File: src/rtl/cotm32_pkg.sv
`default_nettype none
// ============================================================================
//  Module      : cotm32_pkg
//  Description : Shared core types; load/store operation encoding.
//  Revision    : 1.0  initial release
// ============================================================================
package cotm32_pkg;

    typedef enum logic [3:0] {
        LSU_NONE = 4'd0,
        LSU_LB   = 4'd1,
        LSU_LH   = 4'd2,
        LSU_LW   = 4'd3,
        LSU_LBU  = 4'd4,
        LSU_LHU  = 4'd5,
        LSU_SB   = 4'd6,
        LSU_SH   = 4'd7,
        LSU_SW   = 4'd8
    } ls_op_e;

endpackage
`default_nettype wire

File: src/rtl/mem_lsu_if.sv
`default_nettype none
// ============================================================================
//  Module      : mem_lsu_if
//  Description : Data-memory request/response bus between LSU and memory.
//                Signal directions are named from the LSU side.
//  Revision    : 1.0  initial release
// ============================================================================
interface mem_lsu_if;

    logic        o_dmem_req;
    logic        o_dmem_we;
    logic [31:0] o_dmem_addr;
    logic [3:0]  o_dmem_be;
    logic [31:0] o_dmem_wdata;
    logic        i_dmem_gnt;
    logic        i_dmem_rvalid;
    logic [31:0] i_dmem_rdata;
    logic        i_dmem_err;

    modport master (
        output o_dmem_req, o_dmem_we, o_dmem_addr, o_dmem_be, o_dmem_wdata,
        input  i_dmem_gnt, i_dmem_rvalid, i_dmem_rdata, i_dmem_err
    );

    modport slave (
        input  o_dmem_req, o_dmem_we, o_dmem_addr, o_dmem_be, o_dmem_wdata,
        output i_dmem_gnt, i_dmem_rvalid, i_dmem_rdata, i_dmem_err
    );

endinterface
`default_nettype wire

File: src/rtl/mem_lsu.sv
`default_nettype none
// ============================================================================
//  Module      : mem_lsu
//  Description : Load/store unit. Aligns and issues one data-memory access per
//                op, waits for the response (with timeout), extends load data
//                and reports misalignment/access-fault traps.
//  Revision    : 1.0  initial release
// ============================================================================
module mem_lsu
    import cotm32_pkg::*;
#(
    parameter int TIMEOUT_CYCLES = 255
) (
    input  wire logic        i_clk,
    input  wire logic        i_rst_n,
    input  wire logic        i_valid,
    input  ls_op_e           i_ls_op,
    input  wire logic [31:0] i_addr,
    input  wire logic [31:0] i_wdata,
    input  wire logic        i_flush,
    output logic             o_stall,
    output logic             o_done,
    output logic [31:0]      o_rdata,
    output logic             o_t_load_misaligned,
    output logic             o_t_store_misaligned,
    output logic             o_t_load_fault,
    output logic             o_t_store_fault,
    mem_lsu_if.master        dmem
);

    // Last WAIT count value before the access is declared faulted.
    localparam logic [7:0] c_TO_LAST = 8'(TIMEOUT_CYCLES - 1);

    typedef enum logic [1:0] {
        S_IDLE = 2'd0,
        S_REQ  = 2'd1,
        S_WAIT = 2'd2,
        S_RESP = 2'd3
    } state_e;

    state_e      r_state, w_next;
    ls_op_e      r_op;
    logic [31:0] r_addr, r_wdata, r_rdata;
    logic [3:0]  r_be;
    logic [7:0]  r_cnt;
    logic        r_kill, r_mis, r_fault;

    logic        w_mem_op, w_mis, w_ld, w_set_kill, w_end_wait, w_timeout;
    logic        w_r_load, w_r_store;
    logic [3:0]  w_be_in;
    logic [31:0] w_wd_in, w_lane, w_ext;

    // Decode the incoming op: alignment, lane enables and replicated store data.
    always_comb begin
        w_mem_op = i_valid && (i_ls_op != LSU_NONE);
        w_mis    = 1'b0;
        w_be_in  = 4'b1111;
        w_wd_in  = 32'd0;
        case (i_ls_op)
            LSU_LB, LSU_LBU: w_be_in = 4'b0001 << i_addr[1:0];
            LSU_SB: begin
                w_be_in = 4'b0001 << i_addr[1:0];
                w_wd_in = {4{i_wdata[7:0]}};
            end
            LSU_LH, LSU_LHU: begin
                w_mis   = i_addr[0];
                w_be_in = i_addr[1] ? 4'b1100 : 4'b0011;
            end
            LSU_SH: begin
                w_mis   = i_addr[0];
                w_be_in = i_addr[1] ? 4'b1100 : 4'b0011;
                w_wd_in = {2{i_wdata[15:0]}};
            end
            LSU_LW: w_mis = (i_addr[1:0] != 2'b00);
            LSU_SW: begin
                w_mis   = (i_addr[1:0] != 2'b00);
                w_wd_in = i_wdata;
            end
            default: ;
        endcase
    end

    // Next-state logic and all outputs derived from the latched op.
    always_comb begin
        w_next     = r_state;
        w_ld       = 1'b0;
        w_set_kill = 1'b0;
        w_end_wait = 1'b0;
        w_timeout  = 1'b0;
        w_r_load   = r_op inside {LSU_LB, LSU_LH, LSU_LW, LSU_LBU, LSU_LHU};
        w_r_store  = r_op inside {LSU_SB, LSU_SH, LSU_SW};
        o_stall    = 1'b0;
        case (r_state)
            S_IDLE: begin
                o_stall = w_mem_op && i_rst_n;
                if (w_mem_op) begin
                    w_ld   = 1'b1;
                    w_next = w_mis ? S_RESP : S_REQ;
                end
            end
            S_REQ: begin
                o_stall = 1'b1;
                if (dmem.i_dmem_gnt) begin
                    w_next     = S_WAIT;
                    w_set_kill = i_flush;
                end else if (i_flush) begin
                    w_next = S_IDLE;
                end
            end
            S_WAIT: begin
                o_stall = 1'b1;
                if (dmem.i_dmem_rvalid || (r_cnt == c_TO_LAST)) begin
                    w_end_wait = 1'b1;
                    w_timeout  = !dmem.i_dmem_rvalid;
                    // A killed access drains silently once the bus answers.
                    w_next     = (r_kill || i_flush) ? S_IDLE : S_RESP;
                end else begin
                    w_set_kill = i_flush;
                end
            end
            S_RESP:  w_next = S_IDLE;
            default: w_next = S_IDLE;
        endcase

        w_lane = r_rdata >> {r_addr[1:0], 3'b000};
        case (r_op)
            LSU_LB:  w_ext = {{24{w_lane[7]}}, w_lane[7:0]};
            LSU_LBU: w_ext = {24'd0, w_lane[7:0]};
            LSU_LH:  w_ext = {{16{w_lane[15]}}, w_lane[15:0]};
            LSU_LHU: w_ext = {16'd0, w_lane[15:0]};
            LSU_LW:  w_ext = w_lane;
            default: w_ext = 32'd0;
        endcase

        o_done               = (r_state == S_RESP) && !i_flush;
        o_rdata              = (o_done && w_r_load && !r_fault && !r_mis) ? w_ext : 32'd0;
        o_t_load_misaligned  = o_done && r_mis   && w_r_load;
        o_t_store_misaligned = o_done && r_mis   && w_r_store;
        o_t_load_fault       = o_done && r_fault && w_r_load;
        o_t_store_fault      = o_done && r_fault && w_r_store;

        dmem.o_dmem_req   = (r_state == S_REQ);
        dmem.o_dmem_we    = w_r_store;
        dmem.o_dmem_addr  = {r_addr[31:2], 2'b00};
        dmem.o_dmem_be    = r_be;
        dmem.o_dmem_wdata = r_wdata;
    end

    // State register, op latch, WAIT counter, kill bit and response capture.
    always_ff @(posedge i_clk or negedge i_rst_n) begin
        if (!i_rst_n) begin
            r_state <= S_IDLE;
            r_op    <= LSU_NONE;
            r_addr  <= 32'd0;
            r_wdata <= 32'd0;
            r_rdata <= 32'd0;
            r_be    <= 4'd0;
            r_cnt   <= 8'd0;
            r_kill  <= 1'b0;
            r_mis   <= 1'b0;
            r_fault <= 1'b0;
        end else begin
            r_state <= w_next;
            if (w_ld) begin
                r_op    <= i_ls_op;
                r_addr  <= i_addr;
                r_be    <= w_be_in;
                r_wdata <= w_wd_in;
                r_mis   <= w_mis;
                r_fault <= 1'b0;
                r_rdata <= 32'd0;
            end
            if ((r_state == S_WAIT) && !w_end_wait) begin
                r_cnt <= r_cnt + 8'd1;
            end else begin
                r_cnt <= 8'd0;
            end
            if (w_set_kill) begin
                r_kill <= 1'b1;
            end else if (w_end_wait || w_ld) begin
                r_kill <= 1'b0;
            end
            if (w_end_wait) begin
                r_rdata <= dmem.i_dmem_rvalid ? dmem.i_dmem_rdata : 32'd0;
                r_fault <= w_timeout || (dmem.i_dmem_rvalid && dmem.i_dmem_err);
            end
        end
    end

endmodule
`default_nettype wire

File: src/flat_wrapper.sv
// flat-port wrapper written by rule: the top's interface ports become plain ports
module mem_lsu_flat import cotm32_pkg::*;
#(
    parameter int TIMEOUT_CYCLES = 255
)
  (i_clk, i_rst_n, i_valid, i_ls_op, i_addr, i_wdata, i_flush, o_stall, o_done, o_rdata, o_t_load_misaligned, o_t_store_misaligned, o_t_load_fault, o_t_store_fault, dmem_o_dmem_req, dmem_o_dmem_we, dmem_o_dmem_addr, dmem_o_dmem_be, dmem_o_dmem_wdata, dmem_i_dmem_gnt, dmem_i_dmem_rvalid, dmem_i_dmem_rdata, dmem_i_dmem_err);
  mem_lsu_if dmem_i ();
  input  wire logic i_clk;
  input  wire logic i_rst_n;
  input  wire logic i_valid;
  input  ls_op_e i_ls_op;
  input  wire logic [31:0] i_addr;
  input  wire logic [31:0] i_wdata;
  input  wire logic i_flush;
  output logic o_stall;
  output logic o_done;
  output logic [31:0] o_rdata;
  output logic o_t_load_misaligned;
  output logic o_t_store_misaligned;
  output logic o_t_load_fault;
  output logic o_t_store_fault;
  output wire logic [$bits(dmem_i.o_dmem_req)-1:0] dmem_o_dmem_req;
  output wire logic [$bits(dmem_i.o_dmem_we)-1:0] dmem_o_dmem_we;
  output wire logic [$bits(dmem_i.o_dmem_addr)-1:0] dmem_o_dmem_addr;
  output wire logic [$bits(dmem_i.o_dmem_be)-1:0] dmem_o_dmem_be;
  output wire logic [$bits(dmem_i.o_dmem_wdata)-1:0] dmem_o_dmem_wdata;
  input wire logic [$bits(dmem_i.i_dmem_gnt)-1:0] dmem_i_dmem_gnt;
  input wire logic [$bits(dmem_i.i_dmem_rvalid)-1:0] dmem_i_dmem_rvalid;
  input wire logic [$bits(dmem_i.i_dmem_rdata)-1:0] dmem_i_dmem_rdata;
  input wire logic [$bits(dmem_i.i_dmem_err)-1:0] dmem_i_dmem_err;
  assign dmem_o_dmem_req = dmem_i.o_dmem_req;
  assign dmem_o_dmem_we = dmem_i.o_dmem_we;
  assign dmem_o_dmem_addr = dmem_i.o_dmem_addr;
  assign dmem_o_dmem_be = dmem_i.o_dmem_be;
  assign dmem_o_dmem_wdata = dmem_i.o_dmem_wdata;
  assign dmem_i.i_dmem_gnt = dmem_i_dmem_gnt;
  assign dmem_i.i_dmem_rvalid = dmem_i_dmem_rvalid;
  assign dmem_i.i_dmem_rdata = dmem_i_dmem_rdata;
  assign dmem_i.i_dmem_err = dmem_i_dmem_err;
  mem_lsu #(.TIMEOUT_CYCLES(TIMEOUT_CYCLES)) u_core (.i_clk(i_clk), .i_rst_n(i_rst_n), .i_valid(i_valid), .i_ls_op(i_ls_op), .i_addr(i_addr), .i_wdata(i_wdata), .i_flush(i_flush), .o_stall(o_stall), .o_done(o_done), .o_rdata(o_rdata), .o_t_load_misaligned(o_t_load_misaligned), .o_t_store_misaligned(o_t_store_misaligned), .o_t_load_fault(o_t_load_fault), .o_t_store_fault(o_t_store_fault), .dmem(dmem_i));
endmodule
File: config.mk
export PLATFORM = ihp-sg13g2
export DESIGN_NAME = mem_lsu_flat
export DESIGN_NICKNAME = d
export VERILOG_FILES = /design/src/rtl/cotm32_pkg.sv /design/src/rtl/mem_lsu_if.sv /design/src/rtl/mem_lsu.sv /design/src/flat_wrapper.sv
export SDC_FILE = /design/constraint.sdc
export NUM_CORES = 1
export LEC_CHECK = 0
export ABC_AREA = 1
export BUFFER_PORTS_ARGS = -buffer_cell sg13g2_buf_2
export CAP_MARGIN = 20
export CORE_ASPECT_RATIO = 0.6
export CORE_MARGIN = 17
export CORE_UTILIZATION = 37
export CTS_CLUSTER_DIAMETER = 40
export DETAILED_ROUTE_END_ITERATION = 16
export GPL_TIMING_DRIVEN = 0
export PLACE_DENSITY = 0.58
export SLEW_MARGIN = 10
export SYNTH_ARGS = -nofsm -noshare
export SYNTH_HDL_FRONTEND = slang
export SYNTH_SLANG_ARGS = --single-unit
File: constraint.sdc
create_clock -name i_clk -period 2.8 [get_ports i_clk]
set_clock_uncertainty 0.15 [all_clocks]
set_input_delay 0.84 -clock i_clk [delete_from_list [all_inputs] [get_ports i_clk]]
set_output_delay 0.84 -clock i_clk [all_outputs]
set_load 0.02 [all_outputs]
# Word-level counts from Yosys, hierarchy flattened
# Cells that the tools add are included.
# word_totals
elab_cells	102
input_bits	107
register_bits	117
# classes
eq_ne	23
n_mux	31
n_reduce_logical	35
shift	2
n_addsub	1
# op_table
cell	n
32-bit one-hot mux with 5 select lines	1
32-bit 2-to-1 mux	4
32-bit one-hot mux with 3 select lines	1
4-bit by 3-bit equality test with 1-bit output (second input constant)	8
32-bit by 5-bit right shift with 32-bit output	1
4-bit by 2-bit equality test with 1-bit output (second input constant)	4
1-bit logical AND	14
1-bit 2-to-1 mux	12
2-bit 2-to-1 mux	6
8-bit by 1-bit adder with 8-bit output (second input constant)	1
4-bit by 1-bit equality test with 1-bit output (second input constant)	2
4-bit equality test (second input constant)	2
8-bit equality test (second input constant)	1
8-bit 2-to-1 mux	1
2-bit one-hot mux with 4 select lines	1
4-bit one-hot mux with 2 select lines	1
1-bit one-hot mux with 2 select lines	3
2-bit nonzero test	3
3-bit OR reduction	2
1-bit logical NOT	5
5-bit nonzero test	1
2-bit equality test (second input constant)	2
1-bit logical OR	4
4-bit 2-to-1 mux	1
other kinds (9)	11

# Longest topological paths before layout
# Gate-level depths: netlist (run 1).
# depth
depth_word	7
ltp_mapped	11

# Worst setup path after synthesis (run 1)
# OpenSTA, ideal clock, no wires.
# synth_timing
kind	input to output
start	input i_flush
end	output o_rdata[15]
n_path_buf	3
arrival_time_ns	1.610
slack_ns	0.200
stages	7
cell_sequence	inv_1 and3_1 buf_1 nand3_1 buf_4 buf_2 nor2_1
# synth_via
elab_chain_cells	6
# synth_rtl
item	line_no	source
start, declared	flat_wrapper.sv:14	input wire logic i_flush;
1-bit logical NOT	mem_lsu.sv:135	o_done = (r_state == S_RESP) && !i_flush;
1-bit logical AND	mem_lsu.sv:135	
via o_done	flat_wrapper.sv:16	output logic o_done;
1-bit logical AND (3 in series)	mem_lsu.sv:136	o_rdata = (o_done && w_r_load && !r_fault && !r_mis) ? w_ext : 32'd0;
32-bit 2-to-1 mux	mem_lsu.sv:136	
end, declared	flat_wrapper.sv:17	output logic [31:0] o_rdata;
# The timed path passes the listed nets, and every way through them passes these cells.

# Final worst setup path (run 1)
# layout_timing
start	input i_flush
end	output o_rdata[14]
# layout_via
elab_chain_cells	6
# layout_rtl
item	line_no
1-bit logical NOT	mem_lsu.sv:135
1-bit logical AND	mem_lsu.sv:135
1-bit logical AND (3 in series)	mem_lsu.sv:136
32-bit 2-to-1 mux	mem_lsu.sv:136
# Every way passes these cells.

==> results.cfg, run 1 <==
[routing]
first_pass_iters = 4
drt_iter0_drc = 199
routed_wl_um = 32000
drc_errors = 0
via_per_inst = 5.56
wl_per_cell_um = 29.7
ant_nets = 0
num_vias = 5979

[floorplanning]
n_tap_cell = 0
pin_count = 215
core_area_mm2 = 0.0299
initial_core_util_pct = 38.1
chipHeight_um = 170
rows = 35
design.die.area_mm2 = 0.0443
die-width_um = 261

[synthesis]
synth_area_leaders = dfrbpq_1 (50%), nand2_1 (8.8%), mux2_1 (5.9%)
yosys.area.top_type = dfrbpq_1
yosysWarnings = 1
syn_inst = 743
syn_area_per_cell_um2 = 15.3
syn_area_mm2 = 0.0114
synth_seq_cells = 117
yosysTopAreaCellShare_pct = 50.3
ys_types = 26
synth_seq_area_share_pct = 50.3

[finish]
antenna_cells = 0
area_delta_synth_final_pct = 35.9
drive_above_1_share_pct = 31.9
finalCoreUtilization_pct = 51.8
nFillCells = 1791
nNetsFinal = 1174

[sta]
timing.hold.ws_ns = 0.135
max_freq_mhz = 365
maxSlewHeadroom_pct = 88.5
period_share_pct = 98.0
maxSlewViolCount = 0
period_needed_ns = 2.74
max_slew.worst_pin.slew_ns = 0.288
rsz0062_at_grt = yes
drv_fanout = 1
setup_tns_ns = 0
hold_viol_final = 0
setup_viol = 0

[outcome]
violations = max-fanout violations
status = finished, violations left

[clocking]
tritoncts = built
path_clk_slew_ns = 0.02
cts.htree.levels = 5
clk_latency_ns = 0.36
cts-buffers-inserted = 49
ctsLongestPathBuffers = 3
cts_root_buffer = buf_8
cts_sinks = 117

[setup_path]
worst-r2r-cell-count = 10
critPathLaunchType = input pin
r2r_slack_ns = 1.10
required_ns = 1.81
crit_type = input pin to primary output
critPathMaxFanout = 8
arrival_ns = 1.75
end_kind = primary output

[global_route]
grt_pass1_vias = 6563
grt_pass1_wl_um = 46900
grt_overflow = 0
grt_util_metal2_pct = 19.8
use_metal4_pct = 0
busiest_layer = Metal2
grt_usage_pct = 9.42
use_metal3_pct = 18.0
grt_max_degree = 17
antenna_found_initial = 0

[power]
p_leak_uw = 1.00
peakVddDrop_mv = 11.2
cellPowerDensity_mw_per_mm2 = 540

[flow_run]
cap_viol_max_count = 0

[min_path]
hold_class = register to register
whs_path_depth = 1

[placement]
hpwlAfterDp_um = 25900
port_buffers = 211
place.gp.congestion = 0.553
registers in the layout (all words and copies together), names as in the netlist:
| signal | cells |
|---|---|
| u_core.dmem.o_dmem_be | 4 |
| u_core.dmem.o_dmem_wdata | 32 |
| u_core.r_addr | 32 |
| u_core.r_cnt | 8 |
| u_core.r_fault | 1 |
| u_core.r_kill | 1 |
| u_core.r_mis | 1 |
| u_core.r_op | 4 |
| u_core.r_rdata | 32 |
| u_core.r_state | 2 |
synthesized netlist by cell type, drive strengths merged:
cell type / count
and3: 1
dfrbpq: 117
nand3b: 1
nand2: 140
nand3: 59
nor3: 21
o21ai: 28
buf: 76
nor2: 89
tielo: 1
nand2b: 16
mux2: 37
a22oi: 35
inv: 56
a21oi: 45
nor2b: 21
cells by family after synthesis:
| family | after synthesis | share of synthesized area (%) |
|---|---|---|
| buffers and inverters | 132 | 9.48 |
| muxes | 37 | 5.89 |
| AOI/OAI and AO/OA | 108 | 9.15 |
| DFF | 117 | 50.3 |
| and+or+nand+nor | 348 | 25.1 |
| other | 1 | 0.0637 |
placed cells by master, fill, tap and decap left out:
master    synthesis  final
nor2_1           75     73
buf_4             8     12
buf_8             3     43
dfrbpq_1        117    117
mux2_1           37     37
a21oi_2           0      1
nand2_1         138    136
inv_1            52     63
buf_16            1     17
nand3b_1          1      1
inv_8             2      2
buf_2            23    231
nor2_2           14     16
buf_1            41     94
o21ai_1          28     28
tielo             1      2
nand2b_1         16     16
a22oi_1          35     35
inv_4             2      2
and3_2            0      1
nor3_1           20     20
nand2_2           2      4
nor2b_2          13     13
nor3_2            1      1
nor2b_1           8      8
nand3_1          59     59
a21oi_1          45     44
layout make-up:
cell class / count / area [um^2] / area share, %
plain buffers: 75 / 746 / 4.82
inverters: 56 / 341 / 2.20
tie cells: 2 / 14.5 / 0.0938
repair buffers: 273 / 2490 / 16.1
multi-input cells: 493 / 4600 / 29.7
clock buffers: 49 / 1500 / 9.72
flip-flops and latches: 117 / 5730 / 37.0
clock inverters: 11 / 59.9 / 0.387
final timing paths:
check | from | endpoint
worst max-delay path | i_flush | o_rdata[14]
worst min-delay path | u_core.r_cnt[0] | u_core.r_cnt[0]
worst max register to register | u_core.r_state[1] | u_core.dmem.o_dmem_wdata[25]
worst min register to register | u_core.r_cnt[0] | u_core.r_cnt[0]
max in group asynchronous | i_rst_n | u_core.dmem.o_dmem_wdata[30]
min in group asynchronous | i_rst_n | u_core.r_rdata[21]
critical path, stage by stage:
cell and delay, ns:
buf_2 0.07, inv_1 0.05, and3_2 0.15, nand3_1 0.13, buf_4 0.14, buf_2 0.10
buf_8 0.09, a21oi_1 0.07, buf_2 0.11
through the flow:
step	instances	area [um^2]	worst slack, ns	power, uW
after floorplan	744	11400	0.200	4950
after global placement	955	13300	-0.724	5820
after detailed placement	1013	13700	-0.342	5920
after CTS	1073	15400	0.0101	8340
after global routing	1076	15500	-0.0239	8750
final	1076	15500	0.0573	8360
report_power, final:
part	internal (uW)	switching, uW	total (uW)
sequential	3240	283	3520
combinational	1070	1380	2450
clock	1700	684	2390
total	6010	2350	8360
routing by layer:
metal	wire length (um)	vias to the layer above	part of all wire (%)
Metal2	15100	2743	47
Metal3	16500	79	52
Metal5	27	-	0.084
Metal1	-	3153	-
Metal4	366	4	1.1
timing repair:
item,CTS,global route
endpoints found under the hold margin,0,0
resized for setup,17,12
hold buffers,0,0
pin swaps,1,4
setup buffers,1,4
setup endpoints to repair,26,27
Note: power is estimated with default switching activity, not from simulation.
==> run 2: changes to the inputs <==
--- a/config.mk
+++ b/config.mk
@@ -8,13 +8,15 @@
 export ABC_AREA = 1
 export BUFFER_PORTS_ARGS = -buffer_cell sg13g2_buf_2
 export CAP_MARGIN = 20
+export CELL_PAD_IN_SITES_DETAIL_PLACEMENT = 1
+export CELL_PAD_IN_SITES_GLOBAL_PLACEMENT = 1
 export CORE_ASPECT_RATIO = 0.6
 export CORE_MARGIN = 17
 export CORE_UTILIZATION = 37
 export CTS_CLUSTER_DIAMETER = 40
 export DETAILED_ROUTE_END_ITERATION = 16
 export GPL_TIMING_DRIVEN = 0
-export PLACE_DENSITY = 0.58
+export PLACE_DENSITY = 0.73
 export SLEW_MARGIN = 10
 export SYNTH_ARGS = -nofsm -noshare
 export SYNTH_HDL_FRONTEND = slang
==> results.cfg, run 2 (synthesis gave the netlist of run 1 again) <==
[sta]
maxSlewHeadroom_pct = 88.5
hold_viol_final = 0
max_slew.worst_pin.slew_ns = 0.289
period_share_pct = 98.3
drv_fanout = 1
period_needed_ns = 2.75
setup_viol = 0
maxSlewViolCount = 0
worst_slack_ns = 0.0481
max_freq_mhz = 363

[finish]
finalCoreUtilization_pct = 52.0
antenna_cells = 0
mostFrequentLayoutCells = buf_2 (235), nand2_1 (136), dfrbpq_1 (116), buf_1 (106), nor2_1 (71)
final_common_cell = buf_2
nNetsFinal = 1187
drive_above_1_share_pct = 31.9
area_delta_synth_final_pct = 36.5
final_area_mm2 = 0.0156

[placement]
placed_cell_area_mm2 = 0.0138
port_buffers = 211
hpwlAfterDp_um = 28300
place.gp.congestion = 0.542
post-place-ws_ns = -0.418

[routing]
metal2_length_um = 17500
ant_nets = 0
wl_metal4_um = 403
route.metal3.wl_um = 17200
routed_wl_um = 35200
drc_errors = 0
drt_iter0_drc = 321
via_per_inst = 5.69
num_vias = 6201
first_pass_iters = 6
dr.max_layer_used = Metal5
wl_per_cell_um = 32.3

[floorplanning]
chipHeight_um = 170
core_area_mm2 = 0.0299
die-width_um = 261
n_tap_cell = 0
design.die.area_mm2 = 0.0443
initial_core_util_pct = 38.1
rows = 35
pin_count = 215

[setup_path]
slowest_stage = nor2_2
critPathMaxFanout = 8
required_ns = 1.81
critPathLaunchType = input pin
end_kind = primary output
worst-path-buf-inv = 6
critPathMaxStageDelay_ns = 0.10
crit_family = buffers and inverters
arrival_ns = 1.76
path_cells = buf_2 -> nor2_2 -> nand2_2 -> nand2_2 -> nor2b_1 -> buf_4 -> buf_8 -> buf_8 -> buf_8 -> a21oi_2 -> nand2b_1 -> buf_2
crit_type = input pin to primary output
cp_common_cell = buf_8

[outcome]
status = finished, violations left
violations = max-fanout violations

[clocking]
cts_sinks = 117
path_clk_slew_ns = 0.02
cts_root_buffer = buf_8
cts.htree.levels = 5
ctsHoldBuffers = 0
clk_latency_ns = 0.36
ctsLongestPathBuffers = 3
cts-buffers-inserted = 49
tritoncts = built

[global_route]
grt_max_degree = 17
grt_overflow = 0
antenna_found_initial = 0
grt_pass1_vias = 6721
grt_pass1_wl_um = 51800
grt_usage_pct = 10.4

[flow_run]
cap_viol_max_count = 0

[power]
cellPowerDensity_mw_per_mm2 = 545
peakVddDrop_mv = 7.27
p_leak_uw = 0.904

[min_path]
hold_class = register to register
==> run 2: final cells by class <==
class	instances	area, um^2
Multi-Input combinational cell	493	4600
Sequential cell	117	5730
Tie cell	2	14.5
Clock inverter	11	59.9
Buffer	75	746
Inverter	56	341
Timing Repair Buffer	286	2550
Fill cell	2089	14400
Clock buffer	49	1500
==> run 2: what timing repair did <==
item / in CTS / in global routing
setup buffers: 9 / 10
gates resized for setup: 17 / 12
endpoints found under the hold margin: 0 / 0
gates cloned: 0 / 0
endpoints found under the setup margin: 29 / 26
pin swaps: 1 / 7
==> run 2: worst paths after layout <==
path	cells after the start	slack (ns)	from	endpoint
max in group asynchronous	4	1.05	i_rst_n	u_core.dmem.o_dmem_wdata[16]
worst min-delay path	1	0.13	u_core.r_cnt[0]	u_core.r_cnt[0]
worst max register to register	10	1.08	u_core.r_state[1]	u_core.dmem.o_dmem_wdata[15]
min in group asynchronous	1	0.61	i_rst_n	u_core.r_rdata[20]
worst max-delay path	12	0.05	i_ls_op[1]	o_stall
worst min register to register	1	0.13	u_core.r_cnt[0]	u_core.r_cnt[0]
==> run 2: layer usage <==
metal	vias up	global-route usage (%)
Metal4	2	0
Metal2	2926	23.7
Metal5	-	0
Metal3	79	18.4
Metal1	3194	-
==> run 2: power breakdown <==
| group | switching, uW | internal [uW] |
|---|---|---|
| Combinational | 1430 | 1090 |
| Sequential | 307 | 3240 |
| Clock | 709 | 1700 |
==> run 2: metrics by stage <==
step                      hold WS (ns)  std cells  setup TNS [ns]  total power (uW)
after detailed placement         0.131       1015           -2.24              5980
after CTS                        0.138       1082         -0.0171              8470
final                            0.134       1089               0              8470
after floorplan                  0.109        744               0              4950
after global routing             0.157       1089         -0.0275              8880
after global placement           0.132        955          -0.875              5840
==> run 2: worst register-to-register path: cells and delay by family (launching register included) <==
family / cells / stage delay [ns]
AND/OR/NAND/NOR: 2 / 0.30
buffers and inverters: 7 / 0.81
flip-flops: 1 / 0.19
AO/OA/AOI/OAI: 1 / 0.14
==> run 3: changes to the inputs <==
--- a/config.mk
+++ b/config.mk
@@ -12,11 +12,11 @@
 export CELL_PAD_IN_SITES_GLOBAL_PLACEMENT = 1
 export CORE_ASPECT_RATIO = 0.6
 export CORE_MARGIN = 17
-export CORE_UTILIZATION = 37
+export CORE_UTILIZATION = 36
 export CTS_CLUSTER_DIAMETER = 40
 export DETAILED_ROUTE_END_ITERATION = 16
 export GPL_TIMING_DRIVEN = 0
-export PLACE_DENSITY = 0.73
+export PLACE_DENSITY = 0.74
 export SLEW_MARGIN = 10
 export SYNTH_ARGS = -nofsm -noshare
 export SYNTH_HDL_FRONTEND = slang
==> constraint.sdc (replaced) <==
create_clock -name i_clk -period 2.35 [get_ports i_clk]
set_clock_uncertainty 0.15 [all_clocks]
set_input_delay 0.705 -clock i_clk [delete_from_list [all_inputs] [get_ports i_clk]]
set_output_delay 0.705 -clock i_clk [all_outputs]
set_load 0.02 [all_outputs]
==> results.cfg, run 3 (synthesis gave the netlist of run 1 again) <==
[finish]
antenna_cells = 0
nNetsFinal = 1247
instances_no_fill = 1149
finalCoreUtilization_pct = 56.1
nFillCells = 2043
final_common_cell = buf_2
area_delta_synth_final_pct = 49.1
mostFrequentLayoutCells = buf_2 (211), buf_1 (151), nand2_1 (126), dfrbpq_1 (113), buf_8 (72)
drive_above_1_share_pct = 35.9

[sta]
drv_fanout = 1
rsz0062_at_grt = yes
period_share_pct = 99.7
maxSlewHeadroom_pct = 88.7
max_freq_mhz = 427
hold_viol_final = 0
max_slew.worst_pin.slew_ns = 0.284
maxSlewViolCount = 0
setup_tns_ns = 0
period_needed_ns = 2.34
setup_viol = 0

[power]
p_sw_uw = 3080
intPower_uw = 7360
cellPowerDensity_mw_per_mm2 = 615
p_leak_uw = 0.862
p_seq_share_pct = 40.6
comb_power_share_pct = 31.8
peakVddDrop_mv = 7.31
switching_share_pct = 29.5
power_frac_clock_pct = 27.6

[global_route]
grt_max_degree = 17
grt_pass1_vias = 7287
grt_pass1_wl_um = 56100
antenna_found_initial = 0
grt_overflow = 0
grt_usage_pct = 11.1

[clocking]
ctsLongestPathBuffers = 3
path_clk_slew_ns = 0.02
ctsHoldBuffers = 0
cts.htree.levels = 5
clk_latency_ns = 0.36
cts_sinks = 117
cts_root_buffer = buf_8
cts-buffers-inserted = 49
tritoncts = built

[floorplanning]
design.die.area_mm2 = 0.0453
chipHeight_um = 172
rows = 35
core_area_mm2 = 0.0303
die-width_um = 264
pin_count = 215
initial_core_util_pct = 37.6
n_tap_cell = 0

[setup_path]
worst-r2r-cell-count = 10
arrival_ns = 1.49
worst-path-buf-inv = 6
crit_type = register to primary output
cp_common_cell = buf_8
end_kind = primary output
slowest_stage = dfrbpq_2
path_cells = inv_8 -> nor2_2 -> nand2_2 -> o21ai_1 -> buf_2 -> nand3_1 -> buf_4 -> buf_8 -> buf_16 -> a21oi_2 -> buf_8
critPathMaxStageDelay_ns = 0.21
crit_family = buffers and inverters
r2r-end = u_core.dmem.o_dmem_wdata[29]
critPathMaxFanout = 8
required_ns = 1.49
r2r_slack_ns = 0.38
critPathLaunchType = register
timing.rr.start = u_core.r_state[1]

[outcome]
status = finished, violations left
violations = max-fanout violations

[placement]
hpwlAfterDp_um = 28300
dp.cells = 1013
port_buffers = 211
place.gp.congestion = 0.541

[routing]
routed_wl_um = 37800
drt_iter0_drc = 283
num_vias = 6477
wl_per_cell_um = 32.9
via_per_inst = 5.64
drc_errors = 0
first_pass_iters = 5
ant_nets = 0

[min_path]
hold_class = register to register
holdPathEnd = u_core.dmem.o_dmem_wdata[4]
whs_path_depth = 2
hp-start = u_core.dmem.o_dmem_wdata[4]

[flow_run]
cap_viol_max_count = 0
run 3: cell count changes in the layout (fill, tap and decap cells not counted), moves of 5 or more:
| cell | delta |
|---|---|
| a21oi_2 | +5 |
| buf_16 | +9 |
| nand2_2 | +10 |
| nand2_1 | -10 |
| nor2_2 | +22 |
| inv_1 | -5 |
| a21oi_1 | -5 |
| buf_8 | +31 |
| buf_1 | +45 |
| nor2_1 | -22 |
| buf_2 | -24 |
run 3: repair_timing:
action	CTS	global route
pin swaps	21	32
setup buffers	91	16
endpoints found under the setup margin	33	74
gates resized for setup	96	69
endpoints found under the hold margin	0	0
run 3: metal layers:
| layer | track usage, % | vias up | wire length (um) |
|---|---|---|---|
| Metal5 | 0 | - | 159 |
| Metal3 | 18.7 | 122 | 17500 |
| Metal4 | 0.0587 | 11 | 721 |
| Metal2 | 26.3 | 3035 | 19500 |
| Metal1 | - | 3309 | - |
run 3: worst min-delay path: stages, from the launching register on:
cell	delay [ns]
dfrbpq_1	0.17
inv_1	0.03
o21ai_1	0.05
run 3: power by group through the flow:
| stage | clock network [uW] | logic [uW] | registers (uW) |
|---|---|---|---|
| 2_1_floorplan | 0 | 1640 | 4250 |
| 3_3_place_gp | 0 | 2720 | 4220 |
| 3_5_place_dp | 0 | 2890 | 4240 |
| 4_1_cts | 2890 | 3170 | 4230 |
| 5_1_grt | 3010 | 3620 | 4310 |
| 6_report | 2880 | 3320 | 4240 |
run 3: area by class of cell:
type	instances	area (um^2)	area share, %
buffer	72	758	4.47
clock buffer	49	1500	8.86
clock inverter	11	59.9	0.353
inverter	56	365	2.15
multi-input combinational	493	4770	28.1
sequential	117	5740	33.8
tie	2	14.5	0.0855
timing repair buffer	349	3770	22.2
run 3: how the worst max path moves through the flow:
stage	from	to	slack, ns	cells after the start
floorplan	i_flush	o_rdata[15]	0.02	7
global placement	i_rst_n	o_stall	-0.94	4
detailed placement	i_ls_op[2]	o_stall	-0.59	12
CTS	i_ls_op[3]	u_core.r_state[1]	-0.04	32
global route	u_core.r_op[2]	o_rdata[13]	-0.09	11
finish	u_core.r_op[2]	o_rdata[13]	0.008	11
run 3: metrics by stage:
stage          total power [uW]  hold WS (ns)  area, um^2  setup slack (ns)
6_report                  10400         0.144       17000           0.00802
5_1_grt                   10900         0.164       17000           -0.0913
4_1_cts                   10300         0.141       16700           -0.0417
3_5_place_dp               7120         0.135       13700            -0.589
3_3_place_gp               6940         0.131       13300            -0.936
2_1_floorplan              5900         0.109       11400            0.0203
